--- src/rtl/pipe_stage_reg.sv ---
// Parameterised cascade of pipeline registers carrying {valid, ctrl, data} with stall, flush and occupancy.
// Optional bubble counter on the last stage is enabled by defining PIPE_STAGE_REG_PERF_EN.
module pipe_stage_reg #(
   parameter int unsigned DATA_W = 32,
   parameter int unsigned CTRL_W = 4,
   parameter int unsigned STAGES = 1,
   parameter int unsigned CNT_W  = 16
) (
   input  logic                         clk,
   input  logic                         rst_n,
   input  logic                         stall,
   input  logic                         flush,
   input  logic                         in_valid,
   input  logic [CTRL_W-1:0]            in_ctrl,
   input  logic [DATA_W-1:0]            in_data,
   output logic                         out_valid,
   output logic [CTRL_W-1:0]            out_ctrl,
   output logic [DATA_W-1:0]            out_data,
   output logic [$clog2(STAGES+1)-1:0]  occupancy
`ifdef PIPE_STAGE_REG_PERF_EN
   ,
   output logic [CNT_W-1:0]             bubble_cnt
`endif
);

   localparam int unsigned OCC_W = $clog2(STAGES + 1);

   // Parameter legality is checked at elaboration so bad depths never reach synthesis.
   if (STAGES < 1 || STAGES > 8) begin : g_bad_stages
      $error("pipe_stage_reg: STAGES must be within 1..8");
   end
   if (CNT_W < 1) begin : g_bad_cnt_w
      $error("pipe_stage_reg: CNT_W must be at least 1");
   end

   logic [STAGES-1:0]             valid_vec;
   logic [STAGES-1:0][CTRL_W-1:0] ctrl_vec;
   logic [STAGES-1:0][DATA_W-1:0] data_vec;

   for (genvar g = 0; g < STAGES; g++) begin : g_stage
      logic              v_d;
      logic [CTRL_W-1:0] c_d;
      logic [DATA_W-1:0] d_d;
      logic              v_q;
      logic [CTRL_W-1:0] c_q;
      logic [DATA_W-1:0] d_q;

      // Stage 0 gates ctrl with valid; later stages inherit already-gated ctrl.
      if (g == 0) begin : g_head
         assign v_d = in_valid;
         assign c_d = in_valid ? in_ctrl : '0;
         assign d_d = in_data;
      end else begin : g_body
         assign v_d = valid_vec[g-1];
         assign c_d = ctrl_vec[g-1];
         assign d_d = data_vec[g-1];
      end

      // Flush kills valid/ctrl but leaves data in place; it outranks stall.
      always_ff @(posedge clk or negedge rst_n) begin
         if (!rst_n) begin
            v_q <= 1'b0;
            c_q <= '0;
            d_q <= '0;
         end else if (flush) begin
            v_q <= 1'b0;
            c_q <= '0;
         end else if (!stall) begin
            v_q <= v_d;
            c_q <= c_d;
            d_q <= d_d;
         end
      end

      assign valid_vec[g] = v_q;
      assign ctrl_vec[g]  = c_q;
      assign data_vec[g]  = d_q;
   end

   assign out_valid = valid_vec[STAGES-1];
   assign out_ctrl  = ctrl_vec[STAGES-1];
   assign out_data  = data_vec[STAGES-1];

   assign occupancy = OCC_W'($countones(valid_vec));

`ifdef PIPE_STAGE_REG_PERF_EN
   // Counts edges where the last stage held no instruction; saturates instead of wrapping.
   always_ff @(posedge clk or negedge rst_n) begin
      if (!rst_n) begin
         bubble_cnt <= '0;
      end else if (!valid_vec[STAGES-1] && (bubble_cnt != '1)) begin
         bubble_cnt <= bubble_cnt + CNT_W'(1);
      end
   end
`endif

endmodule

--- config.mk ---
export PLATFORM = ihp-sg13g2
export DESIGN_NAME = pipe_stage_reg
export DESIGN_NICKNAME = d
export VERILOG_FILES = /design/src/rtl/pipe_stage_reg.sv
export SDC_FILE = /design/constraint.sdc
export NUM_CORES = 1
export LEC_CHECK = 0
export ABC_AREA = 1
export BUFFER_PORTS_ARGS = -buffer_cell sg13g2_buf_1
export CAP_MARGIN = 20
export CORE_AREA = 18 18 106 109
export CTS_CLUSTER_DIAMETER = 50
export CTS_CLUSTER_SIZE = 5
export DETAILED_ROUTE_END_ITERATION = 8
export DIE_AREA = 0 0 124 127
export HOLD_SLACK_MARGIN = 0.06
export PLACE_DENSITY = 0.77
export REMOVE_ABC_BUFFERS = 1
export SYNTH_ARGS = -nofsm -noshare
export SYNTH_HDL_FRONTEND = slang
export SYNTH_SLANG_ARGS = --single-unit
--- constraint.sdc ---
create_clock -name clk -period 0.8 [get_ports clk]
set_input_delay 0.12 -clock clk [delete_from_list [all_inputs] [get_ports clk]]
set_output_delay 0.12 -clock clk [all_outputs]
set_load 0.02 [all_outputs]
# Word-level counts from Yosys, hierarchy flattened
# Index checks and enable logic that the tools add are counted.
[word_totals] romBits=0 input_bits=41 wordCells=12 register_bits=37 latch_bits=0 out_inout_bits=38 ram_bits=0 n_memories=0
[classes] n_addsub=0 n_lt_le_gt_ge=0 n_bitwise=2 mul=0 eq_ne=1 n_div=0 shift=0 reduce_logical=1 mux=5
[op_table] operator="two-way mux 4 bit" count=3
[op_table] operator="two-way mux 1 bit" count=2
[op_table] operator="inequality test 2 x 1 -> 1 bit (second input constant)" count=1
[op_table] operator="inverter 1 bit" count=2
[op_table] operator="AND reduction 2 bit" count=1

# Logic depth before layout (Yosys ltp)
# Gate-level depths: netlist of the first run.
[depth] ltp_word=3 ltp_mapped=5 ltp_nobuf=3

# Worst setup path after synthesis of the first run
# No wires, ideal clock.
[synth_path] path_type="input port to flip-flop" startpoint="input port flush" endpoint="register g_stage[0].d_q[17] (netlist: out_data[17])" arrival_time_ns=0.457 n_path_buf=3 setup_time_ns=0.122 required_time_ns=0.678 path_stages=5 slack_ns=0.221 path_cell_list="nor2_2 buf_8 buf_16 buf_16 o21ai_1"
[synth_via] elab_chain_len=2
[synth_lines] element="start, declared" line_no="12" source="input logic flush,"
[synth_lines] element="inverter 1 bit (no line)"
[synth_lines] element="AND reduction 2 bit (no line)"
[synth_lines] element="end signal, assigned" line_no="64" source="d_q <= '0;"
[synth_lines] element="end signal, assigned" line_no="71" source="d_q <= d_d;"
[synth_lines] element="end, declared" line_no="46" source="logic [DATA_W-1:0] d_q;"
# No other way between the ends.
# A chain may end at the register's enable or synchronous reset.

# Worst setup path after layout of the first run
[layout_path] startpoint="register g_stage[0].v_q (netlist: occupancy)" endpoint="output port occupancy"
[layout_rtl] element="start, declared" line_no="44" source="logic v_q;"
[layout_rtl] element="start signal, assigned" line_no="69" source="v_q <= v_d;"
[layout_rtl] element="end, declared" line_no="19" source="output logic [$clog2(STAGES+1)-1:0] occupancy"
# No word-level cell between the ends.

==> results of run 1 <==
[metrics by stage]
stage / utilization / worst slack, ns / hold WS [ns]
2_1_floorplan: - / -0.3535 / 0.2170
3_3_place_gp: 0.4580 / 0.01589 / 0.2795
3_5_place_dp: 0.4580 / -0.03318 / 0.2838
4_1_cts: 0.5526 / 0.1045 / 0.06053
5_1_grt: 0.5526 / 0.06387 / 0.06226
6_report: 0.5526 / 0.1228 / 0.07297
[state kept, by name, summed over array words and instances (netlist names)]
| register | flops |
|---|---|
| occupancy | 1 |
| out_ctrl | 4 |
| out_data | 32 |
[worst max path at each step]
stage               startpoint      endpoint  slack (ns)
floorplan                flush   out_ctrl[0]       -0.35
global placement         flush   out_data[4]        0.02
detailed placement       flush  out_data[13]       -0.03
CTS                  occupancy     out_valid        0.10
global route         occupancy     occupancy        0.06
finish               occupancy     occupancy        0.12
[per-layer routing]
metal | GRT usage | part of all wire
Metal2 | 0.1488 | 0.56
Metal3 | 0.09500 | 0.44
Metal4 | 0 | 0.0016
Metal5 | 0 | 0
[cell type report]
class / count / area share
inverters: 32 / 0.04150
clock inverters: 3 / 0.003891
multi-input cells: 81 / 0.1569
clock buffers: 9 / 0.03113
repair buffers: 135 / 0.3346
flip-flops and latches: 37 / 0.4319
[layout by cell type (no fill, tap or decap)]
master	n
buf_1	84
nand2_1	43
dfrbpq_1	37
inv_1	35
dlygate4sd3_1	35
o21ai_1	32
buf_4	10
buf_2	10
buf_8	5
nand3_1	4
nor2_2	1
nor2b_1	1
[cells by family (layout without fill, tap and decap cells)]
| family | after synthesis | after routing | share of synthesized area |
|---|---|---|---|
| flip-flops | 37 | 37 | 0.6283 |
| AND/OR/NAND/NOR | 49 | 49 | 0.1277 |
| buffers and inverters | 41 | 179 | 0.1434 |
| AO/OA/AOI/OAI | 32 | 32 | 0.1006 |
[power by group]
| group | internal (mW) | switching [mW] |
|---|---|---|
| sequential | 2.74 | 0.0639 |
| clock | 0.423 | 0.423 |
| combinational | 0.292 | 0.343 |
| total | 3.45 | 0.830 |
==> metrics.cfg, run 1 <==
[run_status]
status = completed

[floorplanning]
start_util = 0.3798
core_mm2 = 0.007595
tapCellCount = 0
die_y_um = 127
die_area_mm2 = 0.01575
fp-row-count = 23
die_w_um = 124
io_pins = 79

[logic_synthesis]
ys_seq_area_frac = 0.6283
syn_inst = 159
postSynthAreaPerCell_um2 = 18.14
synth_area_mm2 = 0.002885
synth.most_common_cell = nand2_1
yosys_register_bits = 37
synth_top_area_share = 0.6283
synth_top_cell_by_area = dfrbpq_1
synth_cell_types = 10
ys_warn_count = 1
ys.flop_type = dfrbpq_1
synth_top_cells_by_count = 43 x nand2_1, 37 x dfrbpq_1, 32 x inv_1, 32 x o21ai_1, 6 x buf_8
synthTopCellsByArea = dfrbpq_1 63%, nand2_1 11%, o21ai_1 10%, inv_1 6.0%, buf_8 4.9%

[job]
drv_cap = 0

[global_route]
antenna_found_initial = 0
grt_use_total = 0.05910
grt_pass1_wl_mm = 9.986
grt_pass1_vias = 1514
grt.overflow.total = 0
grt_max_degree = 9

[clock_tree]
clk_path_buf_depth = 2
clk_pin_slew_worst_paths_ns = 0.04
cts_root_buffer = buf_4
h-tree-depth = 3
cts_tree = built
clkSinkCount = 37
cts.repair.resized = 0
numCtsBuffers = 9
cts_setup_buffers = 0
cts_hold_buf = 35
clk_latency_ns = 0.22

[sta]
period_share = 0.8466
drv_fanout = 0
slew_headroom = 0.9170
fmax_ghz = 1.477
setup_viol = 0
worstMarginPinSlew_ns = 0.2081
drv_slew = 0
hold_violations = 0
rsz0062_at_grt = false
setup-tns-final_ns = 0
fin_crit_ns = 0.6772
skew_ns = 0

[finish]
drive_above_1_share = 0.08754
diodes = 0
design_area_mm2 = 0.004197
multi_input_area_um2 = 658.6
syn_to_final_growth_pct = 45.47
fill_cells = 419
regArea_mm2 = 0.001813
nets = 337
final_cells = 297

[routing]
routed_wirelength_mm = 6.396
drc = 0
wl_metal2_mm = 3.569
vias = 1405
wl_metal4_um = 10
drtIter0Drc = 39
dr_wl_metal3_mm = 2.817
ant_nets = 0
first_pass_iters = 4
wl_per_cell_um = 21.54
vias_per_cell = 4.731

[setup_path]
crit_chain = buf_1
r2r_end = out_data[31]
cp_num_buf_inv = 1
critPathRequiredTime_ns = 0.68
critPathKind = flop to primary output
crit_slowest_cell = dfrbpq_1
cp-end-kind = primary output
reg2reg_slack_ns = 0.33
slowest_delay_ns = 0.20
cp_num_cells = 1
worst_setup_path_start_kind = flop
critPathMaxFanout = 3
rr_worst_depth = 2
cpLargestDelayFamily = flip-flops
r2r-start = out_data[31]
arrival_ns = 0.56

[pwr]
p_leak_nw = 241.6
powerDensity_mw_per_mm2 = 1021
ir_worst_vdd_mv = 5.283
power.total_mw = 4.284

[placement]
io_buffer_count = 78
place_inst = 250
gp_congestion = 0.5135
dpl.hpwl_mm = 4.809
post_dp_cell_area_mm2 = 0.003478

[hold_path]
min_to = out_data[9]
min_path_cells = 3
min_from = in_data[9]
hold_class = input pin to flop

(Power assumes the default switching activity.)
==> run 2: changes to the inputs <==
ABC_AREA = 0   (was 1)
CORE_AREA = 18 18 102 105   (was 18 18 106 109)
DIE_AREA = 0 0 120 123   (was 0 0 124 127)
PLACE_DENSITY = 0.79   (was 0.77)
==> run 2 against run 1 <==
Largest cell class unchanged. Sequential power hardly changed. Hold slack better by 0.0042 ns. Critical endpoint unchanged. Sequential share of layout area is 7.6 points higher. Global-route usage is 0.87 points lower.
==> metrics.cfg, run 2 <==
[setup_path]
cp-end-kind = primary output
crit_chain = buf_1
cpLargestDelayFamily = flip-flops
r2r_end = occupancy
crit_slowest_cell = dfrbpq_1
critPathRequiredTime_ns = 0.68
rr_worst_depth = 2
critPathKind = flop to primary output
worst_setup_path_start_kind = flop
cp_num_buf_inv = 1
r2r-start = occupancy
reg2reg_slack_ns = 0.35
slowest_delay_ns = 0.20
critPathMaxFanout = 3
arrival_ns = 0.55

[finish]
layout_common_cells = 87 x buf_1, 37 x dfrbpq_1, 30 x mux2_1
syn_to_final_growth_pct = 35.47
final_common_cell = buf_1
nets = 237
diodes = 0
largest_reg_flops = 32
fill_cells = 382
design_area_mm2 = 0.003569
final_util = 0.5138
drive_above_1_share = 0.1015

[hold_path]
min_from = in_ctrl[2]
min_path_cells = 3
hold_class = input pin to flop
min_to = out_ctrl[2]

[routing]
wl_metal4_um = 11
wl_metal2_mm = 2.878
routed_wirelength_mm = 5.234
vias = 996
ant_nets = 0
first_pass_iters = 3
drtIter0Drc = 16
dr.max_layer_used = Metal4
vias_per_cell = 5.056
dr_wl_metal3_mm = 2.344
drc = 0
wl_per_cell_um = 26.57

[global_route]
grt_pass1_vias = 1090
antenna_found_initial = 0
grt_use_total = 0.05040
grt.overflow.total = 0
grt_max_degree = 9
grt_pass1_wl_mm = 7.696

[clock_tree]
clkSinkCount = 37
cts_root_buffer = buf_4
clk_pin_slew_worst_paths_ns = 0.04
clk_path_buf_depth = 2
clk_latency_ns = 0.22
cts_hold_buf = 0
cts_tree = built
h-tree-depth = 3
cts.repair.resized = 0
numCtsBuffers = 9
cts_setup_buffers = 0

[sta]
slew_headroom = 0.9096
hold_violations = 0
fin_crit_ns = 0.6684
setup_viol = 0
rsz0062_at_grt = false
setup-tns-final_ns = 0
period_share = 0.8355
holdWs_ns = 0.07714
drv_slew = 0
skew_ns = 0
fmax_ghz = 1.496
drv_fanout = 0
worstMarginPinSlew_ns = 0.2266

[placement]
post_dp_cell_area_mm2 = 0.003340
dpl.hpwl_mm = 4.369
io_buffer_count = 78
gp_congestion = 0.5646

[logic_synthesis]
yosys_register_bits = 37
synth_cell_types = 10
synth_area_mm2 = 0.002635
ys_warn_count = 1
synth_top_area_share = 0.6880
synth_top_cell_by_area = dfrbpq_1
synthTopCellsByArea = dfrbpq_1 69%, mux2_1 21%, buf_8 2.7%, nand3b_1 1.9%, a21oi_1 1.7%
ys_seq_area_frac = 0.6880
syn_inst = 90
postSynthAreaPerCell_um2 = 29.27
ys.flop_type = dfrbpq_1
synth_top_cells_by_count = 37 x dfrbpq_1, 30 x mux2_1, 5 x a21oi_1, 5 x nand2_1, 4 x nand3b_1
synth.most_common_cell = dfrbpq_1

[floorplanning]
start_util = 0.3793
die_w_um = 120
fp-row-count = 22
core_mm2 = 0.006946
io_pins = 79
die_y_um = 123
die_area_mm2 = 0.01476
tapCellCount = 0

[pwr]
p_leak_nw = 235.2
powerDensity_mw_per_mm2 = 1192
ir_worst_vdd_mv = 7.338

[job]
drv_cap = 0

[run_status]
status = completed

## run 2: cell count changes after synthesis, moves of 5 or more
cell     previous run  this run
a21oi_1             0         5
inv_1              32         0
mux2_1              0        30
nand2_1            43         5
o21ai_1            32         0
## run 2: worst max path at each step
stage                      start           end  slack (ns)  cells past startpoint
floorplan                  flush  out_data[27]       -0.24                      2
global placement           flush  out_data[11]        0.02                      5
detailed placement         flush  out_data[18]      -0.009                      5
CTS                 out_data[18]  out_data[18]        0.11                      1
global route        out_data[24]  out_data[24]        0.08                      1
finish                 occupancy     occupancy        0.13                      1
## run 2: routing by layer
| metal | up-vias | GRT usage |
|---|---|---|
| Metal2 | 428 | 0.1159 |
| Metal1 | 564 | - |
| Metal4 | 0 | 0 |
| Metal3 | 4 | 0.08803 |
| Metal5 | - | 0 |
## run 2: worst min-delay path, cell delays in order
cell,delay (ns)
buf_1,0.05
nand3b_1,0.04
a21oi_1,0.05
## run 2: power breakdown
part | switching (mW) | internal [mW]
Combinational | 0.305 | 0.291
Clock | 0.403 | 0.423
Sequential | 0.0733 | 2.76
Total | 0.781 | 3.47
## run 2: layout make-up
cell class,instances,area [um^2],share of cell area
clock inverter,3,16.33,0.004576
clock buffer,9,130.6,0.03660
multi-input combinational,48,736.6,0.2064
timing repair buffer,100,872.7,0.2445
sequential,37,1813,0.5079
## run 2: through the flow
| step | power [mW] | setup WS [ns] | cells |
|---|---|---|---|
| finish | 4.255 | 0.1316 | 197 |
| floorplan | 3.160 | -0.2435 | 85 |
| CTS | 4.287 | 0.1133 | 192 |
| global route | 4.421 | 0.08361 | 197 |
| global placement | 3.443 | 0.01907 | 180 |
| detailed placement | 3.453 | -0.009185 | 180 |
## run 2: kinds of logic after synthesis
| family | count (synthesis) | synth area share |
|---|---|---|
| flip-flops | 37 | 0.6880 |
| multiplexers | 32 | 0.2218 |
| AND/OR/NAND/NOR | 11 | 0.04063 |
| AO/OA/AOI/OAI | 5 | 0.01722 |
| buffers and inverters | 5 | 0.03237 |
